Note: the PDK is modified. The flow below ran on IHP SG13G2 with a modified .lib file, in which the cells' delays, pin capacitances and power were randomly rescaled. The results are therefore not those of the original IHP SG13G2. The other PDK files (.lef, .gds, wire RC) are unchanged.

==> config.mk <==
export PLATFORM = ihp-sg13g2
export DESIGN_NAME = spi_xfer_ctrl
export DESIGN_NICKNAME = d
export VERILOG_FILES = /design/src/rtl/spi_xfer_ctrl.sv
export SDC_FILE = /design/constraint.sdc
export NUM_CORES = 1
export LEC_CHECK = 0
export BUFFER_PORTS_ARGS = -buffer_cell sg13g2_buf_1
export CAP_MARGIN = 5
export CELL_PAD_IN_SITES_DETAIL_PLACEMENT = 0
export CELL_PAD_IN_SITES_GLOBAL_PLACEMENT = 2
export CORE_MARGIN = 20
export CORE_UTILIZATION = 36
export CTS_CLUSTER_SIZE = 4
export DETAILED_ROUTE_END_ITERATION = 8
export LIB_FILES = /design/modified/sg13g2_stdcell_typ_1p20V_25C.lib
export PLACE_DENSITY = 0.91
export SYNTH_ARGS = -nofsm -noshare
export SYNTH_HDL_FRONTEND = slang
export SYNTH_SLANG_ARGS = --single-unit
==> constraint.sdc <==
create_clock -name clk -period 4.4 [get_ports clk]
set_input_delay 1.32 -clock clk [delete_from_list [all_inputs] [get_ports clk]]
set_output_delay 1.32 -clock clk [all_outputs]
set_load 0.03 [all_outputs]
==> src/rtl/spi_xfer_ctrl.sv <==
// SPI transfer controller: sequences shifter load/shift/capture, master SS and SPIF/WCOL flags.
// Optional build macro SPI_MODF_DETECT_EN adds master mode-fault detection and the modf output.
module spi_xfer_ctrl #(
  parameter int FRAME_W   = 8,
  parameter int BURST_MAX = 4,
  parameter int CNT_W     = $clog2(FRAME_W),
  parameter int BCNT_W    = $clog2(BURST_MAX + 1)
) (
  input  logic              clk,
  input  logic              rst,
  input  logic              spe,
  input  logic              mstr,
  input  logic              ss_n_in,
  input  logic              bit_tick,
  input  logic              tx_wr,
  input  logic [BCNT_W-1:0] burst_len,
  input  logic              spif_clr,
  output logic              ss_n_out,
  output logic              load_en,
  output logic              shift_en,
  output logic              capture_en,
  output logic [CNT_W-1:0]  bit_cnt,
  output logic              idle,
  output logic              brg_clr,
  output logic              spif,
  output logic              wcol,
  output logic [2:0]        state_dbg
`ifdef SPI_MODF_DETECT_EN
  ,
  output logic              modf
`endif
);

  localparam logic [2:0] ST_OFF    = 3'd0;
  localparam logic [2:0] ST_IDLE   = 3'd1;
  localparam logic [2:0] ST_LOAD   = 3'd2;
  localparam logic [2:0] ST_RUN    = 3'd3;
  localparam logic [2:0] ST_UPDATE = 3'd4;
  localparam int BL_W = BCNT_W + 1;

  logic [2:0]        state;
  logic [BCNT_W-1:0] frame_cnt;
  logic              pending;
  logic              upd_first;
  logic              mstr_q;
  logic [BL_W-1:0]   eff_len;
  logic [BL_W-1:0]   frame_nxt;
  logic              last_bit;
  logic              burst_more;
  logic              xfer_busy;
  logic              mstr_abort;
  logic              force_off;
  logic              wcol_set;
  logic              spif_set;

  // burst_len of 0 means one frame; values above BURST_MAX saturate.
  always_comb begin
    eff_len = {1'b0, burst_len};
    if (burst_len == '0) begin
      eff_len = BL_W'(1);
    end else if (eff_len > BL_W'(BURST_MAX)) begin
      eff_len = BL_W'(BURST_MAX);
    end
  end

  assign frame_nxt  = {1'b0, frame_cnt} + BL_W'(1);
  assign burst_more = mstr & (frame_nxt < eff_len);
  assign last_bit   = bit_tick & (bit_cnt == CNT_W'(FRAME_W - 1));
  assign xfer_busy  = (state == ST_LOAD) | (state == ST_RUN) | (state == ST_UPDATE);
  assign mstr_abort = xfer_busy & (mstr != mstr_q);

  // A write during a master frame that has a successor in the burst is the
  // next frame's data; any other write while loading or shifting collides.
  assign wcol_set = tx_wr & ((state == ST_LOAD) | ((state == ST_RUN) & ~burst_more));
  assign spif_set = (state == ST_UPDATE) & upd_first;

  assign load_en    = (state == ST_LOAD);
  assign shift_en   = (state == ST_RUN) & bit_tick;
  assign capture_en = (state == ST_UPDATE) & upd_first;
  assign idle       = (state == ST_OFF) | (state == ST_IDLE);
  assign brg_clr    = ~spe | (~mstr & ss_n_in) | (mstr & ss_n_out);
  assign state_dbg  = state;

`ifdef SPI_MODF_DETECT_EN
  logic modf_set;
  assign modf_set  = mstr & spe & ~ss_n_in;
  assign force_off = ~spe | mstr_abort | modf_set | modf;

  always_ff @(posedge clk or negedge rst) begin
    if (!rst) begin
      modf <= 1'b0;
    end else begin
      modf <= modf_set | (modf & ~spif_clr);
    end
  end
`else
  assign force_off = ~spe | mstr_abort;
`endif

  always_ff @(posedge clk or negedge rst) begin
    if (!rst) begin
      state     <= ST_OFF;
      ss_n_out  <= 1'b1;
      bit_cnt   <= '0;
      frame_cnt <= '0;
      pending   <= 1'b0;
      upd_first <= 1'b0;
      mstr_q    <= 1'b0;
      spif      <= 1'b0;
      wcol      <= 1'b0;
    end else begin
      mstr_q <= mstr;
      spif   <= spif_set | (spif & ~spif_clr);
      wcol   <= wcol_set | (wcol & ~spif_clr);
      if (force_off) begin
        state     <= ST_OFF;
        ss_n_out  <= 1'b1;
        bit_cnt   <= '0;
        frame_cnt <= '0;
        pending   <= 1'b0;
        upd_first <= 1'b0;
      end else begin
        case (state)
          ST_OFF: state <= ST_IDLE;
          ST_IDLE: begin
            if (mstr) begin
              if (tx_wr) begin
                state     <= ST_LOAD;
                ss_n_out  <= 1'b0;
                frame_cnt <= '0;
                pending   <= 1'b0;
              end
            end else begin
              if (tx_wr) pending <= 1'b1;
              if (pending && !ss_n_in) begin
                state   <= ST_LOAD;
                pending <= 1'b0;
              end
            end
          end
          ST_LOAD: begin
            state   <= ST_RUN;
            bit_cnt <= '0;
          end
          ST_RUN: begin
            if (!mstr && ss_n_in) begin
              state   <= ST_IDLE;
              bit_cnt <= '0;
            end else begin
              if (tx_wr && burst_more) pending <= 1'b1;
              if (bit_tick) begin
                if (last_bit) begin
                  state     <= ST_UPDATE;
                  upd_first <= 1'b1;
                  bit_cnt   <= '0;
                end else begin
                  bit_cnt <= bit_cnt + CNT_W'(1);
                end
              end
            end
          end
          ST_UPDATE: begin
            upd_first <= 1'b0;
            if (!mstr) begin
              state     <= ST_IDLE;
              frame_cnt <= '0;
            end else if (upd_first && !burst_more) begin
              state     <= ST_IDLE;
              ss_n_out  <= 1'b1;
              frame_cnt <= '0;
              pending   <= 1'b0;
            end else begin
              // Later cycles here are the burst hold: SS stays low until the next write.
              if (upd_first) frame_cnt <= frame_nxt[BCNT_W-1:0];
              if (pending || tx_wr) begin
                state   <= ST_LOAD;
                pending <= 1'b0;
              end
            end
          end
          default: state <= ST_OFF;
        endcase
      end
    end
  end

endmodule

==> ihp-sg13g2_excerpts/config.mk <==
# Some lines of ihp-sg13g2/config.mk
# The design's config.mk overrides what is set with ?=.
export DONT_USE_CELLS += \
sg13g2_lgcp_1 \
sg13g2_sighold \
sg13g2_slgcp_1 \
sg13g2_dfrbp_2
export CORE_MARGIN ?= 17.5
export PLACE_DENSITY ?= 0.65
export MIN_ROUTING_LAYER    ?= Metal2
export MAX_ROUTING_LAYER    ?= Metal5
==> ihp-sg13g2_excerpts/tech.lef <==
# Some lines of ihp-sg13g2/lef/sg13g2_tech.lef
LAYER Metal1
  TYPE ROUTING ;
  DIRECTION HORIZONTAL ;
  PITCH 0.42 ;
  WIDTH 0.16 ;
END Metal1
LAYER Metal2
  TYPE ROUTING ;
  DIRECTION VERTICAL ;
  PITCH 0.48 ;
  WIDTH 0.20 ;
END Metal2
LAYER Metal3
  TYPE ROUTING ;
  DIRECTION HORIZONTAL ;
  PITCH 0.42 ;
  WIDTH 0.20 ;
END Metal3
LAYER Metal4
  TYPE ROUTING ;
  DIRECTION VERTICAL ;
  PITCH 0.48 ;
  WIDTH 0.20 ;
END Metal4
LAYER Metal5
  TYPE ROUTING ;
  DIRECTION HORIZONTAL ;
  PITCH 0.42 ;
  WIDTH 0.20 ;
END Metal5
# Some lines of ihp-sg13g2/lef/sg13g2_stdcell.lef
SITE CoreSite
  CLASS CORE ;
  SIZE 0.48 BY 3.78 ;
END CoreSite
==> ihp-sg13g2_excerpts/setRC.tcl <==
# Some lines of ihp-sg13g2/setRC.tcl
# kohm/um and pF/um, for estimates until the routed wires are extracted.
set_layer_rc -layer Metal2 -resistance 2.53519E-03 -capacitance 1.69121E-04
set_layer_rc -layer Metal3 -resistance 1.54329E-03 -capacitance 1.82832E-04
set_layer_rc -layer Metal4 -resistance 6.31424E-04 -capacitance 1.66454E-04
set_layer_rc -layer Metal5 -resistance 6.84051E-04 -capacitance 8.57431E-05
set_wire_rc -signal -resistance 2.07259E-03 -capacitance 1.73072E-04
set_wire_rc -clock -resistance 2.48603E-03 -capacitance 1.44812E-04
==> ihp-sg13g2_excerpts/modified/cells.lib <==
/* modified .lib (not the original values) */
/* Excerpt of the modified library that the flow read. It holds, for a selection of cell families,
   the type with the most instances after synthesis. Some cells of the worst setup path after
   synthesis are included. Some of that path's arcs have their delay table, with only the index
   points near the path's slews and loads. Of an arc's conditions, only those that set its delay on
   the path are kept. The other tables are samples, cut to their first index points. Everything else
   is left out. */
/* /design/modified/sg13g2_stdcell_typ_1p20V_25C.lib (modified) */
library (sg13g2_stdcell_typ_1p20V_25C) {
  delay_model : table_lookup;
  capacitive_load_unit (1,pf);
  leakage_power_unit : "1pW";
  time_unit : "1ns";
  voltage_unit : "1V";
  nom_voltage : 1.2;
  power_lut_template (POWER_7x7ds1) {
    variable_1 : input_transition_time;
    variable_2 : total_output_net_capacitance;
  }
  lu_table_template (TIMING_DELAY_7x7ds1) {
    variable_1 : input_net_transition;
    variable_2 : total_output_net_capacitance;
  }
  power_lut_template (passive_POWER_7x1ds1) {
    variable_1 : input_transition_time;
  }
  cell (sg13g2_a21oi_1) {
    area : 9.072;
    cell_leakage_power : 82.4234;
    pin (Y) {
      direction : "output";
      function : "!((A1*A2)+B1)";
      max_capacitance : 0.3;
      timing () {
        related_pin : "B1";
        timing_sense : negative_unate;
        timing_type : combinational;
        when : "(A1 * !A2)";
        cell_rise (TIMING_DELAY_7x7ds1) {
          index_1 ("0.0186, 0.0966, 0.174");
          index_2 ("0.001, 0.0234");
          values ( \
            "0.0469069, 0.188555", \
            "0.0757627, 0.225906", \
            "0.0933466, 0.261526" \
          );
        }
      }
    }
    pin (A1) {
      direction : "input";
      capacitance : 0.00226044;
      rise_capacitance : 0.00223944;
      fall_capacitance : 0.00228144;
    }
    pin (A2) {
      direction : "input";
      capacitance : 0.00228712;
      rise_capacitance : 0.00232187;
      fall_capacitance : 0.00225237;
    }
    pin (B1) {
      direction : "input";
      capacitance : 0.00215872;
      rise_capacitance : 0.0022116;
      fall_capacitance : 0.00210584;
    }
  }
  cell (sg13g2_and3_1) {
    area : 12.7008;
    cell_leakage_power : 70.3978;
    pin (X) {
      direction : "output";
      function : "(A*B*C)";
      max_capacitance : 0.3;
      timing () {
        related_pin : "A";
        timing_sense : positive_unate;
        timing_type : combinational;
        cell_rise (TIMING_DELAY_7x7ds1) {
          index_1 ("0.0186, 0.0966");
          index_2 ("0.001, 0.0234");
          values ( \
            "0.115972, 0.213505", \
            "0.156993, 0.255185" \
          );
        }
      }
    }
    pin (A) {
      direction : "input";
      capacitance : 0.00233286;
      rise_capacitance : 0.00232631;
      fall_capacitance : 0.0023394;
    }
    pin (B) {
      direction : "input";
      capacitance : 0.00231326;
      rise_capacitance : 0.00235201;
      fall_capacitance : 0.00227451;
    }
    pin (C) {
      direction : "input";
      capacitance : 0.00232068;
      rise_capacitance : 0.00237048;
      fall_capacitance : 0.00227088;
    }
  }
  cell (sg13g2_buf_1) {
    area : 7.2576;
    cell_leakage_power : 49.6426;
    pin (X) {
      direction : "output";
      function : "A";
      max_capacitance : 0.3;
      timing () {
        related_pin : "A";
        timing_sense : positive_unate;
        timing_type : combinational;
        cell_rise (TIMING_DELAY_7x7ds1) {
          index_1 ("0.0186, 0.0966");
          index_2 ("0.001, 0.0234");
          values ( \
            "0.0581501, 0.134919", \
            "0.0970799, 0.174597" \
          );
        }
      }
    }
    pin (A) {
      direction : "input";
      capacitance : 0.00169754;
      rise_capacitance : 0.00171955;
      fall_capacitance : 0.00167554;
    }
  }
  cell (sg13g2_dfrbpq_1) {
    area : 48.9888;
    cell_leakage_power : 490.095;
    pin (Q) {
      direction : "output";
      function : "IQ";
      max_capacitance : 0.3;
      timing () {
        related_pin : "CLK";
        timing_sense : non_unate;
        timing_type : rising_edge;
        cell_rise (TIMING_DELAY_7x7ds1) {
          index_1 ("0.0186, 0.0966, 0.174");
          index_2 ("0.001, 0.0234, 0.039");
          values ( \
            "0.225089, 0.319041, 0.381416", \
            "0.279192, 0.373971, 0.436513", \
            "0.316155, 0.41076, 0.473286" \
          );
        }
      }
    }
    pin (CLK) {
      direction : "input";
      capacitance : 0.00213265;
      rise_capacitance : 0.0022864;
      fall_capacitance : 0.00195328;
      internal_power () {
        rise_power (passive_POWER_7x1ds1) {
          index_1 ("0.0186, 0.0966");
          values ( \
            "0.0121515, 0.0117266" \
          );
        }
      }
    }
    pin (D) {
      direction : "input";
      capacitance : 0.00109311;
      rise_capacitance : 0.00108534;
      fall_capacitance : 0.00110088;
    }
    pin (RESET_B) {
      direction : "input";
      capacitance : 0.00391673;
      rise_capacitance : 0.00392437;
      fall_capacitance : 0.00391035;
    }
    ff (IQ,IQN) {
      clear : "RESET_B'";
      clocked_on : "CLK";
      next_state : "D";
    }
  }
  cell (sg13g2_inv_1) {
    area : 5.4432;
    cell_leakage_power : 59.223;
    pin (Y) {
      direction : "output";
      function : "!(A)";
      max_capacitance : 0.3;
      timing () {
        related_pin : "A";
        timing_sense : negative_unate;
        timing_type : combinational;
        cell_rise (TIMING_DELAY_7x7ds1) {
          index_1 ("0.0186, 0.0966");
          index_2 ("0.001, 0.0234");
          values ( \
            "0.0211816, 0.0874438", \
            "0.0410284, 0.1312" \
          );
        }
      }
    }
    pin (A) {
      direction : "input";
      capacitance : 0.00266673;
      rise_capacitance : 0.00271486;
      fall_capacitance : 0.00261861;
    }
  }
  cell (sg13g2_mux2_1) {
    area : 18.144;
    cell_leakage_power : 236.485;
    pin (X) {
      direction : "output";
      function : "(!S*A0)+(S*A1)";
      max_capacitance : 0.3;
      timing () {
        related_pin : "A0";
        timing_sense : positive_unate;
        timing_type : combinational;
        cell_rise (TIMING_DELAY_7x7ds1) {
          index_1 ("0.0186, 0.0966");
          index_2 ("0.001, 0.0234");
          values ( \
            "0.0839835, 0.159055", \
            "0.121735, 0.19716" \
          );
        }
      }
    }
    pin (A0) {
      direction : "input";
      capacitance : 0.00258591;
      rise_capacitance : 0.0026254;
      fall_capacitance : 0.00254641;
    }
    pin (A1) {
      direction : "input";
      capacitance : 0.00268269;
      rise_capacitance : 0.00272202;
      fall_capacitance : 0.00264336;
    }
    pin (S) {
      direction : "input";
      capacitance : 0.00469679;
      rise_capacitance : 0.00473983;
      fall_capacitance : 0.00465375;
    }
  }
  cell (sg13g2_nand2_1) {
    area : 7.2576;
    cell_leakage_power : 61.7467;
    pin (Y) {
      direction : "output";
      function : "!(A*B)";
      max_capacitance : 0.3;
      timing () {
        related_pin : "B";
        timing_sense : negative_unate;
        timing_type : combinational;
        cell_fall (TIMING_DELAY_7x7ds1) {
          index_1 ("0.0186, 0.0966, 0.174");
          index_2 ("0.0234, 0.039, 0.0648");
          values ( \
            "0.251223, 0.376044, 0.582351", \
            "0.323518, 0.449875, 0.656692", \
            "0.384864, 0.517444, 0.727099" \
          );
        }
      }
    }
    pin (A) {
      direction : "input";
      capacitance : 0.00259734;
      rise_capacitance : 0.00263488;
      fall_capacitance : 0.0025598;
    }
    pin (B) {
      direction : "input";
      capacitance : 0.00268031;
      rise_capacitance : 0.00278643;
      fall_capacitance : 0.00257418;
    }
  }
  cell (sg13g2_nor2_1) {
    area : 7.2576;
    cell_leakage_power : 55.5587;
    pin (Y) {
      direction : "output";
      function : "!(A+B)";
      max_capacitance : 0.3;
      timing () {
        related_pin : "A";
        timing_sense : negative_unate;
        timing_type : combinational;
        cell_fall (TIMING_DELAY_7x7ds1) {
          index_1 ("0.0966, 0.174");
          index_2 ("0.001, 0.0234");
          values ( \
            "0.0581235, 0.139269", \
            "0.0751596, 0.179269" \
          );
        }
      }
      internal_power () {
        related_pin : "B";
        rise_power (POWER_7x7ds1) {
          index_1 ("0.0186, 0.0966, 0.174");
          index_2 ("0.001, 0.0234, 0.039");
          values ( \
            "0.00307025, 0.00364451, 0.00364796", \
            "0.0029556, 0.00329636, 0.00334518", \
            "0.00316739, 0.00326596, 0.00329213" \
          );
        }
      }
    }
    pin (A) {
      direction : "input";
      capacitance : 0.00212848;
      rise_capacitance : 0.00210853;
      fall_capacitance : 0.00214843;
    }
    pin (B) {
      direction : "input";
      capacitance : 0.00204334;
      rise_capacitance : 0.00209494;
      fall_capacitance : 0.00199174;
    }
  }
  cell (sg13g2_o21ai_1) {
    area : 9.072;
    cell_leakage_power : 124.107;
    pin (Y) {
      direction : "output";
      function : "!((A1+A2)*B1)";
      max_capacitance : 0.3;
      timing () {
        related_pin : "A1";
        timing_sense : negative_unate;
        timing_type : combinational;
        cell_rise (TIMING_DELAY_7x7ds1) {
          index_1 ("0.0186, 0.0966, 0.174");
          index_2 ("0.001, 0.0234");
          values ( \
            "0.114967, 0.384638", \
            "0.163999, 0.440375", \
            "0.19588, 0.488076" \
          );
        }
      }
      internal_power () {
        related_pin : "B1";
        rise_power (POWER_7x7ds1) {
          index_1 ("0.0186, 0.0966, 0.174");
          index_2 ("0.001, 0.0234");
          values ( \
            "0.00300348, 0.00391429", \
            "0.00273149, 0.00349569", \
            "0.00299445, 0.00323915" \
          );
        }
      }
    }
    pin (A1) {
      direction : "input";
      capacitance : 0.00279839;
      rise_capacitance : 0.00287527;
      fall_capacitance : 0.0027215;
    }
    pin (A2) {
      direction : "input";
      capacitance : 0.0027727;
      rise_capacitance : 0.00292786;
      fall_capacitance : 0.00261754;
    }
    pin (B1) {
      direction : "input";
      capacitance : 0.00266399;
      rise_capacitance : 0.00273868;
      fall_capacitance : 0.0025893;
    }
  }
  cell (sg13g2_or2_1) {
    area : 9.072;
    cell_leakage_power : 57.4475;
    pin (X) {
      direction : "output";
      function : "(A+B)";
      max_capacitance : 0.3;
      timing () {
        related_pin : "A";
        timing_sense : positive_unate;
        timing_type : combinational;
        cell_rise (TIMING_DELAY_7x7ds1) {
          index_1 ("0.0186, 0.0966, 0.174");
          index_2 ("0.001, 0.0234, 0.039");
          values ( \
            "0.0935687, 0.203086, 0.275185", \
            "0.15526, 0.265646, 0.337833", \
            "0.195045, 0.306874, 0.378993" \
          );
        }
      }
    }
    pin (A) {
      direction : "input";
      capacitance : 0.00182687;
      rise_capacitance : 0.00181988;
      fall_capacitance : 0.00183386;
    }
    pin (B) {
      direction : "input";
      capacitance : 0.00169987;
      rise_capacitance : 0.00173823;
      fall_capacitance : 0.0016615;
    }
  }
  cell (sg13g2_xnor2_1) {
    area : 14.5152;
    cell_leakage_power : 140.232;
    pin (Y) {
      direction : "output";
      function : "!(A^B)";
      max_capacitance : 0.3;
      timing () {
        related_pin : "A";
        timing_sense : non_unate;
        timing_type : combinational;
        cell_rise (TIMING_DELAY_7x7ds1) {
          index_1 ("0.0186, 0.0966");
          index_2 ("0.001, 0.0234, 0.039");
          values ( \
            "0.0902975, 0.309449, 0.458736", \
            "0.136017, 0.362848, 0.512739" \
          );
        }
      }
    }
    pin (A) {
      direction : "input";
      capacitance : 0.00579044;
      rise_capacitance : 0.00582463;
      fall_capacitance : 0.00575626;
    }
    pin (B) {
      direction : "input";
      capacitance : 0.00524096;
      rise_capacitance : 0.0052629;
      fall_capacitance : 0.00521902;
    }
  }
}
# results with the modified .lib
== Yosys cells after proc, flatten, opt, wreduce, memory -nomap -nowiden ==
Index checks and enable logic that the tools add are counted.
Operators by class
  add/sub/neg operators: 2
  multipliers: 0
  divide/modulo/power cells: 0
  $lt $le $gt $ge: 2
  equal/unequal tests: 22
  shift operators: 0
  multiplexer cells: 46
  bitwise operators: 24
  reductions and logical operators: 20
Operators by type and width (count)
  2-to-1 mux 3 bit: 21
  2-to-1 mux 1 bit: 18
  != test 3 bit (second input constant): 6
  != test 4 x 3 -> 1 bit (second input constant): 4
  case mux 3 bit (5 select lines): 1
  case mux 3 bit (2 select lines): 2
  AND 1 bit: 11
  AND reduction 5 bit: 2
  bitwise OR 1 bit: 9
  nonzero test 3 bit: 3
  AND reduction 4 bit: 2
  AND reduction 7 bit: 1
  equality test 3 x 2 -> 1 bit (second input constant): 2
  equality test 3 bit (second input constant): 2
  logical NOT 3 bit: 2
  != test 3 x 2 -> 1 bit (second input constant): 2
  != test 5 x 3 -> 1 bit (second input constant): 1
  != test 5 x 4 -> 1 bit (second input constant): 1
  adder 3 x 1 -> 4 bit (second input constant): 1
  logical AND 1 bit: 4
  < comparator 4 bit: 1
  2-to-1 mux 4 bit: 1
  != test 4 x 2 -> 1 bit (second input constant): 1
  != test 4 bit (second input constant): 1
  11 further kinds: 17
Storage, ports and cells
  flip-flop bits (word level): 15
  bits in latches: 0
  memory bits (writable): 0
  bits in read-only memories: 0
  input port bits: 11
  output and inout port bits: 14
  word-level logic and storage cells: 125
  memories kept: 0

== Longest topological paths before layout ==
  depth after elaboration: 11
  mapped depth: 7
  gate-level depth less buffers: 6

== Worst setup path after synthesis ==
OpenSTA, ideal clock, no wires.
  kind: input port to output port
  start point: in mstr
  end point: out brg_clr
  arrival: 1983 ps
  setup slack: 1097 ps
  stages: 4
  buffers on the path: 1
  cell sequence: buf_1 > nor2_1 > a21oi_1 > nand2_1
Between the ends
  word-level cells in the longest chain between the ends: 4
  elaborated cells between the ends (all ways): 5
Ends and longest elaborated chain
  from (decl): RTL line 12  | input logic mstr,
  NOT 1 bit: RTL line 81  | assign brg_clr = ~spe | (~mstr & ss_n_in) | (mstr & ss_n_out);
  AND 1 bit: RTL line 81
  bitwise OR 1 bit: RTL line 81
  bitwise OR 1 bit (*): RTL line 81
  to (decl): RTL line 24  | output logic brg_clr,
Mark *: on every way between the ends. The rest lies on a longest branch, timed or not.

== Worst setup path in the final report ==
Same ends and word-level chain as after synthesis.

== Cells and area after synthesis, for the excerpt's cell types ==
Cells by type
  o21ai_1: count 19, total area 172.4 sq um
  nor2_1: count 18, total area 130.6 sq um
  nand2_1: count 16, total area 116.1 sq um
  dfrbpq_1: count 15, total area 734.8 sq um
  a21oi_1: count 11, total area 99.8 sq um
  inv_1: count 10, total area 54.4 sq um
  buf_1: count 4, total area 29.0 sq um
  or2_1: count 2, total area 18.1 sq um
  mux2_1: count 1, total area 18.1 sq um
  xnor2_1: count 1, total area 14.5 sq um
  and3_1: count 1, total area 12.7 sq um
  types not in the excerpt (11): count 50, total area 515.1 sq um
  all cells: count 148, total area 1915.9 sq um

== Slew, load and delay along the worst setup path after synthesis ==
OpenSTA, ideal clock, no wires.
Start of the path
  kind: input port to output port
  input arrival: 1.3200 ns
Arcs
  buf_1: arc A to X, edges rise to rise, slew at the input 0.0000 ns, load 0.0232 pF, arc delay 0.1247 ns, output arrival 1.4447 ns
  nor2_1: arc A to Y, edges rise to fall, slew at the input 0.1201 ns, load 0.0132 pF, arc delay 0.1112 ns, output arrival 1.5560 ns
  a21oi_1: arc B1 to Y, edges fall to rise, slew at the input 0.0784 ns, load 0.0028 pF, arc delay 0.0808 ns, output arrival 1.6368 ns
  nand2_1: arc B to Y, edges rise to fall, slew at the input 0.0637 ns, load 0.0300 pF, arc delay 0.3462 ns, output arrival 1.9830 ns
At the end point
  arrival: 1.9830 ns
  required time: 3.0800 ns
  setup slack: 1.0970 ns

# results with the modified .lib
==> flow_summary_export.csv <==
group,metric,value,unit
worst_hold_path,hp-class,"register to register",
place,dp.cells,173,
finish,n_antenna_cell,0,
global_routing,grt_overflow_total,0,
critical_path,reg2reg_slack,2.11,ns
power_and_ir_drop,power_density,233.1,nW/um^2
sta,finalSetupViolCount,0,
cts,postCtsSetupBuffers,0,
critical_path,worst-path-stages,5,
sta,worst_slew_pin_slew,0.5425,ns
cts,cts_buffers,5,
sta,period_share,76.42,%
detailed_routing,drt.antenna.violating_nets,0,
detailed_routing,dr_total_vias,1126,
yosys,ys_seq_area_share,38.36,%
detailed_routing,avgViaCountPerCell,6.291,
floorplan,die_y,113.0,um
sta,slew_viol_final,0,
critical_path,cp.required,3.08,ns
cts,clk-insertion-delay-late,0.21,ns
critical_path,cp_slowest_cell,"buf_1",
cts,cts_hold_buf,0,
floorplan,die_x,113.0,um
sta,max_slew_margin,78.36,%
sta,clock.fmax,297.4,MHz
critical_path,start_kind,"primary input",
power_and_ir_drop,vdd_drop_max,819.1,uV
floorplan,num_rows,18,
finish,mostFrequentLayoutCells,"29 x buf_1, 19 x o21ai_1, 18 x nor2_1, 16 x nand2_1, 15 x dfrbpq_1",
critical_path,crit_path_end,"brg_clr",
critical_path,crit_buf_inv,3,
global_routing,grt_pass1_wl,6753,um
place,post-place-ws,1.029,ns
floorplan,io_pins,25,
finish,nets,191,
finish,syn_to_final_growth,13.73,%
job,max-cap-violations,0,
detailed_routing,drc,0,
sta,final_hold_viol_count,0,
yosys,yosys_register_bits,15,
critical_path,reg2reg_to,"pending",
run_status,outcome,"finished, final reports clean",
yosys,synthCells,148,
place,placed_area,2097,um^2
global_routing,grt_antenna_before_repair,0,
sta,rsz0062_at_grt,"false",
cts,cts_root_buf,"buf_4",
floorplan,taps,0,
yosys,yosysUniqueCellTypes,22,
sta,fin_crit,3.362,ns
sta,setup_ws,1.038,ns
detailed_routing,drt_iter0_markers,57,
global_routing,grtUsageTotal,4.890,%
critical_path,slowest_delay,0.21,ns
critical_path,critPathLaunch,"mstr",
cts,postCtsResizedCells,0,
finish,fill_cells,334,
critical_path,critPathMaxFanout,8,
finish,final_util,44.19,%
detailed_routing,post_drt_wl_per_cell,24.23,um
yosys,synth_fp_nets,159,
cts,clockBufferDepth,2,
detailed_routing,drt_first_pass_iters,4,
critical_path,worstSetupPathType,"primary input to output port",
cts,htree_levels,2,
cts,cts.sinks,15,
critical_path,timing.rr.start,"state_dbg[1]",
yosys,synth_area,1916,um^2
floorplan,core-area,4932,um^2
cts,clk_pin_slew,0.04,ns
place,place_hpwl,3509,um
finish,layout_commonest_cell,"buf_1",
critical_path,worstPathArrival,2.04,ns
critical_path,crit_family,"buffers and inverters",
sta,drv_fanout,0,
critical_path,r2r_cells,7,
sta,clock_skew,0.008534,ns
yosys,yosysWarnings,1,
detailed_routing,wirelength,4338,um
floorplan,die_area,12760,um^2
finish,drive_above_1_share,3.352,%
global_routing,grt_pass1_vias,1099,
finish,fin_cells,179,
sta,tns,0,ns
place,port_buffers,24,
critical_path,crit_chain,"buf_1 > buf_1 > a21oi_1 > nand2_1 > buf_1",
cts,cts_tree,"built",
critical_path,cp_common_cell,"buf_1",
yosys,synth.avg_cell_area,12.95,um^2
power_and_ir_drop,leakage,130.1,nW
finish,fin_area,2179,um^2
critical_path,endpoint_kind,"output port",
floorplan,initial_core_util,38.85,%
global_routing,grt_max_degree,9,
place,routabilityCongestion,0.4913,
-- routing by layer --
layer	routed length [um]	track usage, %	vias to the layer above
Metal5	0	0	-
Metal1	-	-	588
Metal2	2252	12.08	509
Metal3	1959	7.989	29
Metal4	126	0	0
-- metrics by stage --
step | total power, mW | hold WS, ns
2_1_floorplan | 0.3667 | 0.3590
3_3_place_gp | 0.4154 | 0.3978
3_5_place_dp | 0.4154 | 0.3970
4_1_cts | 0.5121 | 0.4143
5_1_grt | 0.5371 | 0.4345
6_report | 0.5080 | 0.4060
-- worst reg2reg max path, stage delays in order (launching register included) --
cell,delay (ns)
dfrbpq_1,0.34
buf_1,0.17
nor2b_1,0.13
nand3_1,0.54
o21ai_1,0.34
a221oi_1,0.14
o21ai_1,0.25
mux2_1,0.22
-- synth_stat cells, drive strengths merged --
library cell	instances	area share, %
nor3	4	1.9
nor2	18	6.8
or2	2	0.95
a22oi	4	2.3
inv	10	2.8
and3	1	0.66
nor2b	9	4.3
xnor2	1	0.76
dfrbpq	15	38
nor4	1	0.57
buf	4	1.5
a221oi	4	3.0
or4	1	0.76
a21o	4	2.7
nand3	7	3.3
a21oi	11	5.2
xor2	1	0.76
nand2b	12	5.7
nand4	3	1.7
o21ai	19	9.0
mux2	1	0.95
nand2	16	6.1
-- logic make-up (layout without fill, tap and decap cells) --
family	Yosys count	count (layout)	share of synthesized area (%)
and+or+nand+nor	74	74	32.67
DFF	15	15	38.36
AOI/OAI and AO/OA	42	42	22.15
xor gates and xnor gates	2	2	1.515
buffers and inverters	14	45	4.356
muxes	1	1	0.9470
-- worst min path at each step --
stage / from / slack (ns) / cells after the start / end
after floorplan: frame_cnt[2] / 0.36 / 1 / frame_cnt[2]
after global placement: ss_n_out / 0.40 / 1 / ss_n_out
after detailed placement: frame_cnt[2] / 0.40 / 1 / frame_cnt[2]
after CTS: frame_cnt[2] / 0.41 / 1 / frame_cnt[2]
after global routing: frame_cnt[2] / 0.43 / 1 / frame_cnt[2]
final: frame_cnt[2] / 0.41 / 1 / frame_cnt[2]
-- sequential cells by signal (all words and copies together), names as in the netlist --
register	cells
wcol	1
frame_cnt	3
upd_first	1
pending	1
ss_n_out	1
state_dbg	3
bit_cnt	3
spif	1
mstr_q	1
-- power by group --
group	internal [mW]	switching, mW	total (mW)
clock	0.0659	0.0300	0.0961
combinational	0.0741	0.0894	0.164
sequential	0.235	0.0138	0.248
total	0.375	0.133	0.508
-- cell type report --
class | instances | area, um^2 | area share (%)
multi-input combinational | 119 | 1098 | 50.37
timing repair buffer | 29 | 210.5 | 9.659
inverter | 10 | 54.43 | 2.498
sequential | 15 | 734.8 | 33.72
clock buffer | 6 | 81.65 | 3.747
No activity file was read; power rests on OpenSTA's default activity.
